**src/rtl/retire_tracker_if.sv**
```systemverilog
// Dispatcher <-> retire tracker connection for the 8-slot instruction window.
// The dispatcher side (master) drives slot entry, age, completion and branch
// resolution. The tracker side (slave) returns occupancy, retirement and redirect status.
interface retire_tracker_if;
    logic [7:0]      is_new_instruction_entering_this_cycle;
    logic [7:0][7:0] isAfter;          // [i][j]=1: slot i is younger than slot j
    logic [7:0]      done_pulse;
    logic            br_valid;
    logic [2:0]      br_slot;
    logic            br_mispredict;
    logic [7:0]      possible_remain_valid;
    logic [7:0]      retire_mask;
    logic            jump_triggering_now;
    logic [31:0]     retired_total;
    logic [7:0]      slot_valid_q;

    modport master (
        output is_new_instruction_entering_this_cycle, isAfter, done_pulse,
               br_valid, br_slot, br_mispredict,
        input  possible_remain_valid, retire_mask, jump_triggering_now,
               retired_total, slot_valid_q
    );

    modport slave (
        input  is_new_instruction_entering_this_cycle, isAfter, done_pulse,
               br_valid, br_slot, br_mispredict,
        output possible_remain_valid, retire_mask, jump_triggering_now,
               retired_total, slot_valid_q
    );
endinterface

```
**src/rtl/retire_tracker.sv**
```systemverilog
// Back end of the 8-slot instruction window. It tracks per-slot valid/done state,
// frees completed slots in program order (at most RETIRE_MAX per cycle), kills
// wrong-path slots on a mispredict and holds a fixed-length redirect window.
module retire_tracker #(
    parameter int RETIRE_MAX   = 4,
    parameter int FLUSH_CYCLES = 2
) (
    input  logic             main_clk,
    input  logic             main_rst,
    retire_tracker_if.slave  bus
);
    typedef enum logic {RUN, DRAIN} state_t;

    localparam int             CW     = (FLUSH_CYCLES > 1) ? $clog2(FLUSH_CYCLES) : 1;
    localparam logic [CW-1:0]  RELOAD = CW'(FLUSH_CYCLES - 1);
    localparam logic [3:0]     RMAX   = 4'(RETIRE_MAX);

    logic [7:0]      slot_valid;
    logic [7:0]      slot_done;
    logic [31:0]     retired_total;
    state_t          state;
    logic [CW-1:0]   flush_cnt;

    logic [7:0][3:0] older_cnt;
    logic [7:0]      blocked;
    logic [7:0]      eligible;
    logic [7:0]      kill_raw;
    logic [7:0]      kill_mask;
    logic            kill_accept;
    logic [7:0]      retire_mask;
    logic [7:0]      remain;

    function automatic logic [3:0] popcount8(input logic [7:0] v);
        logic [3:0] n;
        n = '0;
        for (int k = 0; k < 8; k++) n = n + {3'b0, v[k]};
        return n;
    endfunction

    // Count valid older slots per slot and flag any older slot that is not yet done.
    always_comb begin
        // NOTE: every combinational output gets a default first so no path can infer a latch.
        older_cnt = '0;
        blocked   = '0;
        eligible  = '0;
        for (int i = 0; i < 8; i++) begin
            for (int j = 0; j < 8; j++) begin
                if (j != i && slot_valid[j] && bus.isAfter[i][j]) begin
                    older_cnt[i] = older_cnt[i] + 4'd1;
                    if (!slot_done[j]) blocked[i] = 1'b1;
                end
            end
            eligible[i] = slot_valid[i] & slot_done[i] & ~blocked[i] & (older_cnt[i] < RMAX);
        end
    end

    // Decide whether a mispredict is accepted and which younger slots it removes.
    always_comb begin
        kill_raw = '0;
        for (int j = 0; j < 8; j++) begin
            kill_raw[j] = slot_valid[j] & bus.isAfter[j][bus.br_slot];
        end
        // A branch that would land in its own kill set is not accepted, so it is never killed.
        kill_accept = bus.br_valid & bus.br_mispredict
                    & slot_valid[bus.br_slot] & ~kill_raw[bus.br_slot];
        kill_mask   = kill_accept ? kill_raw : 8'h00;
    end

    assign retire_mask = eligible & ~kill_mask;
    assign remain      = slot_valid & ~retire_mask & ~kill_mask;

    assign bus.retire_mask           = retire_mask;
    assign bus.possible_remain_valid = remain;
    assign bus.jump_triggering_now   = (state == DRAIN) | kill_accept;
    assign bus.retired_total         = retired_total;
    assign bus.slot_valid_q          = slot_valid;

    // Slot occupancy and completion. Entry clears the done bit and beats a same-cycle done pulse.
    always_ff @(posedge main_clk or posedge main_rst) begin
        if (main_rst) begin
            slot_valid <= '0;
            slot_done  <= '0;
        end else begin
            // NOTE: state uses non-blocking assignments so all registers update from pre-edge values.
            slot_valid <= remain | bus.is_new_instruction_entering_this_cycle;
            for (int i = 0; i < 8; i++) begin
                if (bus.is_new_instruction_entering_this_cycle[i])
                    slot_done[i] <= 1'b0;
                else
                    slot_done[i] <= remain[i] & (slot_done[i] | bus.done_pulse[i]);
            end
        end
    end

    // Running count of retired instructions, wrapping modulo 2^32.
    always_ff @(posedge main_clk or posedge main_rst) begin
        if (main_rst) retired_total <= '0;
        else          retired_total <= retired_total + {28'b0, popcount8(retire_mask)};
    end

    // Redirect window: an accepted mispredict opens or reloads the window, DRAIN counts it down.
    always_ff @(posedge main_clk or posedge main_rst) begin
        if (main_rst) begin
            state     <= RUN;
            flush_cnt <= '0;
        end else if (kill_accept) begin
            if (FLUSH_CYCLES > 1) begin
                state     <= DRAIN;
                flush_cnt <= RELOAD;
            end else begin
                state     <= RUN;
                flush_cnt <= '0;
            end
        end else if (state == DRAIN) begin
            if (flush_cnt == CW'(1) || flush_cnt == '0) begin
                state     <= RUN;
                flush_cnt <= '0;
            end else begin
                flush_cnt <= flush_cnt - CW'(1);
            end
        end
    end
endmodule

```
**src/flat_wrapper.sv**
```systemverilog
// flat-port wrapper written by rule: the top's interface ports become plain ports
module retire_tracker_flat 
#(
    parameter int RETIRE_MAX   = 4,
    parameter int FLUSH_CYCLES = 2
)
  (main_clk, main_rst, bus_is_new_instruction_entering_this_cycle, bus_isAfter, bus_done_pulse, bus_br_valid, bus_br_slot, bus_br_mispredict, bus_possible_remain_valid, bus_retire_mask, bus_jump_triggering_now, bus_retired_total, bus_slot_valid_q);
  retire_tracker_if bus_i ();
  input  logic main_clk;
  input  logic main_rst;
  input wire logic [$bits(bus_i.is_new_instruction_entering_this_cycle)-1:0] bus_is_new_instruction_entering_this_cycle;
  input wire logic [$bits(bus_i.isAfter)-1:0] bus_isAfter;
  input wire logic [$bits(bus_i.done_pulse)-1:0] bus_done_pulse;
  input wire logic [$bits(bus_i.br_valid)-1:0] bus_br_valid;
  input wire logic [$bits(bus_i.br_slot)-1:0] bus_br_slot;
  input wire logic [$bits(bus_i.br_mispredict)-1:0] bus_br_mispredict;
  output wire logic [$bits(bus_i.possible_remain_valid)-1:0] bus_possible_remain_valid;
  output wire logic [$bits(bus_i.retire_mask)-1:0] bus_retire_mask;
  output wire logic [$bits(bus_i.jump_triggering_now)-1:0] bus_jump_triggering_now;
  output wire logic [$bits(bus_i.retired_total)-1:0] bus_retired_total;
  output wire logic [$bits(bus_i.slot_valid_q)-1:0] bus_slot_valid_q;
  assign bus_i.is_new_instruction_entering_this_cycle = bus_is_new_instruction_entering_this_cycle;
  assign bus_i.isAfter = bus_isAfter;
  assign bus_i.done_pulse = bus_done_pulse;
  assign bus_i.br_valid = bus_br_valid;
  assign bus_i.br_slot = bus_br_slot;
  assign bus_i.br_mispredict = bus_br_mispredict;
  assign bus_possible_remain_valid = bus_i.possible_remain_valid;
  assign bus_retire_mask = bus_i.retire_mask;
  assign bus_jump_triggering_now = bus_i.jump_triggering_now;
  assign bus_retired_total = bus_i.retired_total;
  assign bus_slot_valid_q = bus_i.slot_valid_q;
  retire_tracker #(.RETIRE_MAX(RETIRE_MAX), .FLUSH_CYCLES(FLUSH_CYCLES)) u_core (.main_clk(main_clk), .main_rst(main_rst), .bus(bus_i));
endmodule
```
**config.mk**
```make
export PLATFORM = ihp-sg13g2
export DESIGN_NAME = retire_tracker_flat
export DESIGN_NICKNAME = d
export VERILOG_FILES = /design/src/rtl/retire_tracker_if.sv /design/src/rtl/retire_tracker.sv /design/src/flat_wrapper.sv
export SDC_FILE = /design/constraint.sdc
export NUM_CORES = 1
export LEC_CHECK = 0
export BUFFER_PORTS_ARGS = -buffer_cell sg13g2_buf_2
export CAP_MARGIN = 25
export CORE_UTILIZATION = 51
export DETAILED_ROUTE_END_ITERATION = 8
export PLACE_DENSITY_LB_ADDON = 0.12
export SLEW_MARGIN = 20
export SYNTH_ARGS = -nofsm -noshare
export SYNTH_HDL_FRONTEND = slang
export SYNTH_SLANG_ARGS = --single-unit
```
**constraint.sdc**
```tcl
create_clock -name main_clk -period 3.1 [get_ports main_clk]
set_clock_uncertainty 0.05 [all_clocks]
set_input_delay 0.62 -clock main_clk [delete_from_list [all_inputs] [get_ports main_clk]]
set_output_delay 0.62 -clock main_clk [all_outputs]
set_load 0.02 [all_outputs]
```
==> results of run 1 <==
-- kinds of logic after synthesis --
family                 synth area share (%)
multiplexers                           8.42
AND/OR/NAND/NOR                        33.0
XOR/XNOR                               9.09
AO/OA/AOI/OAI                          14.6
buffers and inverters                  9.32
flip-flops                             25.5
-- registers in the layout (all words and copies together) (netlist names) --
| name | count |
|---|---|
| u_core.slot_done | 8 |
| u_core.state | 1 |
| u_core.bus.retired_total | 32 |
| u_core.bus.slot_valid_q | 8 |
-- through the flow --
step / cells / instance area, µm²
final: 940 / 11700
after CTS: 925 / 11300
after floorplan: 675 / 9420
after global placement: 909 / 11100
after global routing: 940 / 11700
after detailed placement: 909 / 11100
-- worst paths after layout --
check | to | slack [ps] | cells after the start
worst min register to register | u_core.bus.retired_total[31] | 240 | 1
min in group asynchronous | u_core.bus.retired_total[1] | 680 | 2
worst min-delay path | u_core.bus.retired_total[31] | 240 | 1
worst max register to register | u_core.bus.retired_total[21] | 150 | 21
max in group asynchronous | u_core.bus.retired_total[17] | 1770 | 4
worst max-delay path | u_core.bus.retired_total[17] | 6 | 21
-- synthesized netlist by cell type (all sizes together) --
library cell,instances
nand2,82
o21ai,64
a22oi,28
nor3,25
or3,2
nand4,33
or4,6
or2,14
nor2b,6
a21oi,24
and4,6
mux4,17
a221oi,10
xnor2,42
buf,49
inv,29
and2,31
and3,9
xor2,17
nor4,14
a21o,10
nor2,45
nand3b,29
mux2,8
nand2b,15
nand3,11
dfrbpq,49
-- final cells by class --
cell class              instances  share of cell area (%)
inverters                      29                    1.48
clock buffers                   9                    1.12
clock inverters                 7                   0.326
multi-input cells             548                    53.2
repair buffers                298                    23.3
flip-flops and latches         49                    20.6
-- routing by layer --
layer / wire, µm / share of wire, % / vias up
Metal5: 13 / 0.050 / -
Metal4: 1930 / 7.4 / 7
Metal3: 11500 / 45 / 351
Metal2: 12400 / 48 / 2757
Metal1: - / - / 2994
-- where the power goes --
part / internal (mW) / total (mW) / switching [mW]
combinational: 0.244 / 0.533 / 0.289
clock: 0.114 / 0.270 / 0.155
sequential: 0.885 / 0.927 / 0.0420
total: 1.24 / 1.73 / 0.487
-- repair_timing --
action | 4_1_cts | 5_1_grt
pin swaps | 0 | 25
gates resized for setup | 1 | 34
gates cloned | 0 | 0
setup buffers | 0 | 15
endpoints found under the setup margin | 5 | 29
==> impl_metrics.tcl, run 1 <==
set metrics [dict create \
    critPathMaxFanout 8 \
    cts_buffers 9 \
    syn-num-nets 762 \
    grt_use_metal4_pct 0.609 \
    final_util_pct 65.2 \
    grt_use_metal2_pct 29.1 \
    gr-usage-all-layers_pct 11.8 \
    root_buffer "buf_4" \
    rsz0062_at_grt "yes" \
    multi_input_area_um2 6210 \
    seqCellArea_um2 2400 \
    tap_cells 0 \
    dp_hpwl_um 21300 \
    vdd_drop_max_v 0.00328 \
    num_rows 35 \
    num-nets-final 1022 \
    hold_violations 0 \
    final-setup-viol-count 0 \
    tns_ps 0 \
    gp_congestion 0.535 \
    ant_nets 0 \
    ys_seq_area_share_pct 25.5 \
    cpPeakStageDelay_ps 230 \
    cts.sinks 49 \
    grt.metal3_usage_pct 18.4 \
    power_density_nw_per_um2 148 \
    insertion_delay_ps 230 \
    finalMaxSlewViolations 0 \
    synth_seq_cells 49 \
    die-area_um2 29200 \
    max_slew_margin_pct 86.0 \
    fin_crit_sh_pct 99.8 \
    core_area_um2 17900 \
    diodes 0 \
    yosysTopAreaCell "dfrbpq_1" \
    setup_slack_ps 5.55 \
    synth_area_per_cell_um2 14.0 \
    cp-startpoint "bus_isAfter[45]" \
    leakage_nw 453 \
    wl_um 25900 \
    via_per_inst 6.50 \
    gr-max-usage-layer "Metal2" \
    place_worst_setup_slack_ps -269 \
    initial_core_util_pct 52.6 \
    yosysWarnings 1 \
    final_common_cell "buf_2" \
    synthCells 675 \
    grt_overflow 0 \
    die_w_um 171 \
    cp.required_ps 3150 \
    critical-path-top-delay-family "simple AND/OR/NAND/NOR gates" \
    worstReg2RegStart "u_core.bus.slot_valid_q[0]" \
    grt_pass1_vias 5942 \
    grt_max_degree 9 \
    crit_path_end_kind "flop" \
    cts_max_level 3 \
    finalPower_mw 1.73 \
    layout_common_cells "buf_2, buf_1, nand2_1" \
    vias 6109 \
    whs_ps 235 \
    synthTopCellsByArea "dfrbpq_1, mux4_1, xnor2_1" \
    route.detailed.drc 0 \
    syn_area_um2 9420 \
    drv_cap 0 \
    min_from "u_core.bus.retired_total[31]" \
    wire_per_inst_um 27.5 \
    status "finished, final reports clean" \
    drive_gt1_share_pct 22.6 \
    tightestPinTransition_ps 350 \
    crit_chain "buf_16 > nand2b_1 > mux4_1 > a221oi_1 > buf_2 > and4_1 > or3_1 > inv_4 > buf_1 > xnor2_1 > a221oi_1 > nor4_2 > o21ai_1 > nand3b_1 > buf_2 > nand4_1 > o21ai_1 > buf_8 > buf_16 > nand3b_1 > xnor2_1" \
    antenna_found_initial 0 \
    cp-start-kind "input port" \
    grt_pass1_wl_um 39800 \
    clock_path_buffers 2 \
    ctsHoldBuffers 0 \
    drt-initial-drc-count 442 \
    slowest_stage "a221oi_1" \
    area_growth_pct 23.9 \
    nFillCells 977 \
    period_minus_slack_ps 3090 \
    crit_type "input port to flop" \
    path_clk_slew_ps 50 \
    die_h_um 171 \
    dr.pass1.iters 5 \
    path_buf_inv 7 \
    hold_class "flop to flop" \
    io_pins 144 \
    fmax_ghz 0.323 \
    drv_fanout 0 \
    synth_top_area_share_pct 25.5 \
    cts_tree "built" \
    yosysUniqueCellTypes 38 \
    io_buffers 143 \
    worst-endpoint-arrival_ps 3150 \
]
(Power assumes the default switching activity.)
==> inputs of run 2 (changes only) <==
Settings changed: RECOVER_POWER set to 25, SETUP_SLACK_MARGIN set to 0.05.
==> impl_metrics.tcl, run 2 (synthesis gave the netlist of run 1 again) <==
set metrics [dict create \
    drive_gt1_share_pct 23.0 \
    worst-endpoint-arrival_ps 3160 \
    fin_crit_sh_pct 100 \
    num-nets-final 1026 \
    cts_max_level 3 \
    largest_reg_flops 32 \
    wl_um 26000 \
    wl_metal2_um 12900 \
    clock_path_buffers 2 \
    grt_pass1_vias 5772 \
    drv_cap 0 \
    ctsHoldBuffers 0 \
    setup_slack_ps -4.56 \
    route.detailed.drc 0 \
    wire_per_inst_um 27.6 \
    hold_violations 0 \
    rsz0062_at_grt "yes" \
    place_inst 907 \
    io_buffers 143 \
    max_slew_margin_pct 86.2 \
    route.metal4.wl_um 1530 \
    violations "negative setup slack" \
    tap_cells 0 \
    diodes 0 \
    drv_fanout 0 \
    finalMaxSlewViolations 0 \
    fmax_ghz 0.322 \
    drt-initial-drc-count 430 \
    grt_overflow 0 \
    final_util_pct 65.1 \
    crit_path_end_kind "flop" \
    vias 6002 \
    path_clk_slew_ps 50 \
    gr-usage-all-layers_pct 11.6 \
    num_rows 35 \
    initial_core_util_pct 52.6 \
    layout_common_cells "buf_2, buf_1, nand2_1" \
    die-area_um2 29200 \
    io_pins 144 \
    crit_type "input port to flop" \
    grt_pass1_wl_um 38800 \
    wl_metal3_um 11600 \
    ant_nets 0 \
    whs_ps 237 \
    period_minus_slack_ps 3100 \
    dp_hpwl_um 21100 \
    via_per_inst 6.36 \
    final_cell_count_no_fill 944 \
    cts_buffers 9 \
    leakage_nw 458 \
    gp_congestion 0.528 \
    finalPower_mw 1.73 \
    top_register "u_core.bus.retired_total" \
    cts.sinks 49 \
    power_density_nw_per_um2 148 \
    status "finished with violations" \
    final_common_cell "buf_2" \
    dr.pass1.iters 5 \
    insertion_delay_ps 230 \
    final-setup-viol-count 2 \
    hold_class "flop to flop" \
    core_area_um2 17900 \
    area_growth_pct 23.8 \
    antenna_found_initial 0 \
    cp.required_ps 3160 \
    die_h_um 171 \
    grt_max_degree 9 \
    vdd_drop_max_v 0.00405 \
    critPathMaxFanout 7 \
    cp-start-kind "input port" \
    tightestPinTransition_ps 345 \
    cts_tree "built" \
    die_w_um 171 \
    root_buffer "buf_4" \
    tns_ps -5.65 \
]
[run 2: cell types whose count changed in the layout (fill, tap and decap cells not counted), moves of 2 or more]
| cell | before | now |
|---|---|---|
| nor3_1 | 18 | 16 |
| nor2_2 | 0 | 6 |
| buf_2 | 161 | 163 |
| nand2_2 | 3 | 5 |
| nor3_2 | 7 | 9 |
| nor2_1 | 45 | 39 |
| buf_1 | 120 | 127 |
| nand2_1 | 79 | 77 |
| buf_4 | 15 | 12 |
[run 2: what timing repair did]
| action | CTS | global route |
|---|---|---|
| setup buffers | 4 | 17 |
| resized for setup | 1 | 33 |
| endpoints found under the setup margin | 9 | 29 |
| pin swaps | 4 | 36 |
[run 2: layout make-up]
type / instances / area, µm²
clock buffer: 9 / 131
clock inverter: 7 / 38.1
timing repair buffer: 302 / 2680
inverter: 29 / 172
fill: 954 / 6250
sequential: 49 / 2400
multi-input combinational: 548 / 6240
[run 2: metrics by stage]
| step | area [µm²] | worst slack, ps |
|---|---|---|
| 5_1_grt | 11700 | -163 |
| 3_3_place_gp | 11100 | -184 |
| 2_1_floorplan | 9450 | 52.2 |
| 6_report | 11700 | -4.56 |
| 4_1_cts | 11300 | 59.9 |
| 3_5_place_dp | 11100 | -239 |
[run 2: power breakdown]
group          switching (mW)  total (mW)  internal, mW
clock                   0.151       0.265         0.114
sequential             0.0389       0.924         0.885
combinational           0.293       0.537         0.244
[run 2: final timing paths]
| check | startpoint | endpoint | slack [ps] | cells past startpoint |
|---|---|---|---|---|
| worst max-delay path | bus_isAfter[45] | u_core.bus.retired_total[21] | -5 | 21 |
| max in group asynchronous | main_rst | u_core.bus.retired_total[6] | 1700 | 5 |
| min in group asynchronous | main_rst | u_core.bus.retired_total[1] | 570 | 2 |
| worst max register to register | u_core.bus.slot_valid_q[3] | u_core.bus.retired_total[21] | 120 | 20 |
| worst min-delay path | u_core.bus.retired_total[31] | u_core.bus.retired_total[31] | 240 | 1 |
| worst min register to register | u_core.bus.retired_total[31] | u_core.bus.retired_total[31] | 240 | 1 |
[run 2: worst max-delay path, stage by stage]
cell      delay [ps]
buf_16            60
nand2b_1         120
mux4_1           220
a221oi_1         140
buf_2            140
buf_1             80
nand4_1          100
and4_2           140
buf_1             80
o21ai_1          100
a21o_1           120
and4_1           170
o21ai_1          100
buf_1            100
or4_1            220
nand2b_1          60
o21ai_1           90
buf_8            100
buf_8             80
nor4_2           170
xor2_1           140
[run 2: per-layer routing]
layer   track usage, %  part of all wire, %  up-vias
Metal1               -                    -     3003
Metal2            28.8                   50     2723
Metal3            18.3                   44      274
Metal4           0.313                  5.9        2
Metal5               0                 0.11        -
==> inputs of run 3 (changes only) <==
Clock period 3.1 ns to 2.67 ns, I/O delays scaled along.
==> impl_metrics.tcl, run 3 (synthesis gave the netlist of run 1 again) <==
set metrics [dict create \
    drv_cap 0 \
    cp-start-kind "input port" \
    place_worst_setup_slack_ps -581 \
    tns_ps -7030 \
    die_w_um 171 \
    critPathMaxFanout 8 \
    ctsHoldBuffers 0 \
    num-nets-final 1142 \
    grt_pass1_wl_um 41600 \
    cts.sinks 49 \
    via_per_inst 6.13 \
    drt-initial-drc-count 461 \
    largest_reg_flops 32 \
    cts_buffers 9 \
    path_clk_slew_ps 50 \
    fmax_ghz 0.335 \
    cts_max_level 3 \
    root_buffer "buf_4" \
    period_minus_slack_ps 2990 \
    grt_max_degree 9 \
    crit_chain "buf_16 > nand2b_1 > mux4_1 > a221oi_1 > buf_4 > nand4_1 > nand4_1 > inv_2 > buf_1 > o21ai_1 > a21o_1 > and4_1 > o21ai_1 > or4_1 > a22oi_1 > o21ai_1 > buf_8 > buf_1 > buf_8 > nor3_2 > xnor2_1" \
    cpPeakStageDelay_ps 210 \
    final_cell_area_um2 12900 \
    die-area_um2 29200 \
    final_common_cell "buf_1" \
    initial_core_util_pct 52.6 \
    area_growth_pct 36.6 \
    final_util_pct 71.9 \
    r2r_end "u_core.bus.retired_total[14]" \
    clock_path_buffers 2 \
    diodes 0 \
    grt_overflow 0 \
    max_slew_margin_pct 85.3 \
    reg2reg_depth 22 \
    path_buf_inv 7 \
    grt_pass1_vias 6275 \
    cts_tree "built" \
    power_density_nw_per_um2 162 \
    drive_gt1_share_pct 22.8 \
    dp_hpwl_um 22400 \
    min_from "u_core.bus.retired_total[31]" \
    worst-endpoint-arrival_ps 3040 \
    antenna_found_initial 0 \
    ant_nets 0 \
    die_h_um 171 \
    leakage_nw 398 \
    tap_cells 0 \
    nFillCells 893 \
    r2r_setup_slack_ps -230 \
    finalPower_mw 2.08 \
    route.detailed.drc 0 \
    status "finished with violations" \
    io_buffers 143 \
    violations "negative setup slack" \
    num_rows 35 \
    dr.pass1.iters 5 \
    tightestPinTransition_ps 369 \
    holdPathEnd "u_core.bus.retired_total[31]" \
    core_area_um2 17900 \
    finalMaxSlewViolations 0 \
    cpMostUsedCell "o21ai_1" \
    crit_type "input port to flop" \
    wire_per_inst_um 25.5 \
    gr-usage-all-layers_pct 12.3 \
    final_cell_count_no_fill 1060 \
    cp.required_ps 2720 \
    cp-startpoint "bus_isAfter[45]" \
    whs_path_depth 1 \
    place_inst 1021 \
    hold_class "flop to flop" \
    fin_crit_sh_pct 112 \
    vdd_drop_max_v 0.00348 \
    slowest_stage "mux4_1" \
    vias 6496 \
    top_register "u_core.bus.retired_total" \
    crit_path_end_kind "flop" \
    placed_cell_area_um2 12300 \
    drv_fanout 0 \
    wl_um 27000 \
    io_pins 144 \
    hold_violations 0 \
    layout_common_cells "buf_1, buf_2, nand2_1" \
    setup_slack_ps -317 \
    gp_congestion 0.536 \
    final-setup-viol-count 29 \
    whs_ps 230 \
    rsz0062_at_grt "yes" \
    insertion_delay_ps 230 \
    critical-path-top-delay-family "simple AND/OR/NAND/NOR gates" \
    worstReg2RegStart "u_core.bus.slot_valid_q[2]" \
]
-- run 3: area by class of cell --
type / instances / area, µm² / area share, %
Multi-Input combinational cell: 548 / 6260 / 48.6
Timing Repair Buffer: 418 / 3870 / 30.1
Sequential cell: 49 / 2400 / 18.7
Inverter: 29 / 174 / 1.35
Clock buffer: 9 / 131 / 1.02
Clock inverter: 7 / 38.1 / 0.296
-- run 3: worst max-delay path by stage --
stage	slack, ps	end	depth (start not counted)
after detailed placement	-580	u_core.bus.retired_total[10]	20
final	-320	u_core.bus.retired_total[14]	21
after global routing	-460	u_core.bus.retired_total[21]	21
after CTS	-250	u_core.bus.retired_total[21]	20
after floorplan	-180	u_core.bus.retired_total[21]	18
after global placement	-440	u_core.bus.retired_total[26]	18
-- run 3: power breakdown --
| group | internal [mW] | switching [mW] |
|---|---|---|
| registers | 1.03 | 0.0404 |
| clock network | 0.132 | 0.162 |
| logic | 0.346 | 0.370 |
| total | 1.51 | 0.573 |
-- run 3: worst reg2reg max path: stages, from the launching register on --
cell and delay [ps]:
dfrbpq_1 220, buf_8 110, buf_1 90, a22oi_1 110
nand2b_1 110, nand2_1 60, a221oi_1 190, nand4_1 240
buf_1 120, buf_1 60, buf_1 70, nand3_1 50
a21oi_1 100, nor4_2 160, o21ai_1 140, or4_1 220
a22oi_1 100, o21ai_1 100, buf_8 110, buf_1 80
buf_8 80, nor3_2 100, xnor2_1 110
-- run 3: routing by layer --
| metal | global-route usage (%) | wire, µm |
|---|---|---|
| Metal5 | 0 | 40 |
| Metal3 | 18.5 | 11500 |
| Metal4 | 0.188 | 1770 |
| Metal2 | 32.1 | 13700 |
-- run 3: timing repair --
action	in CTS	in global routing
gates resized for setup	17	15
endpoints found under the setup margin	35	38
hold endpoints to repair	0	0
setup buffers	11	16
cloned	0	0
pin swaps	12	24
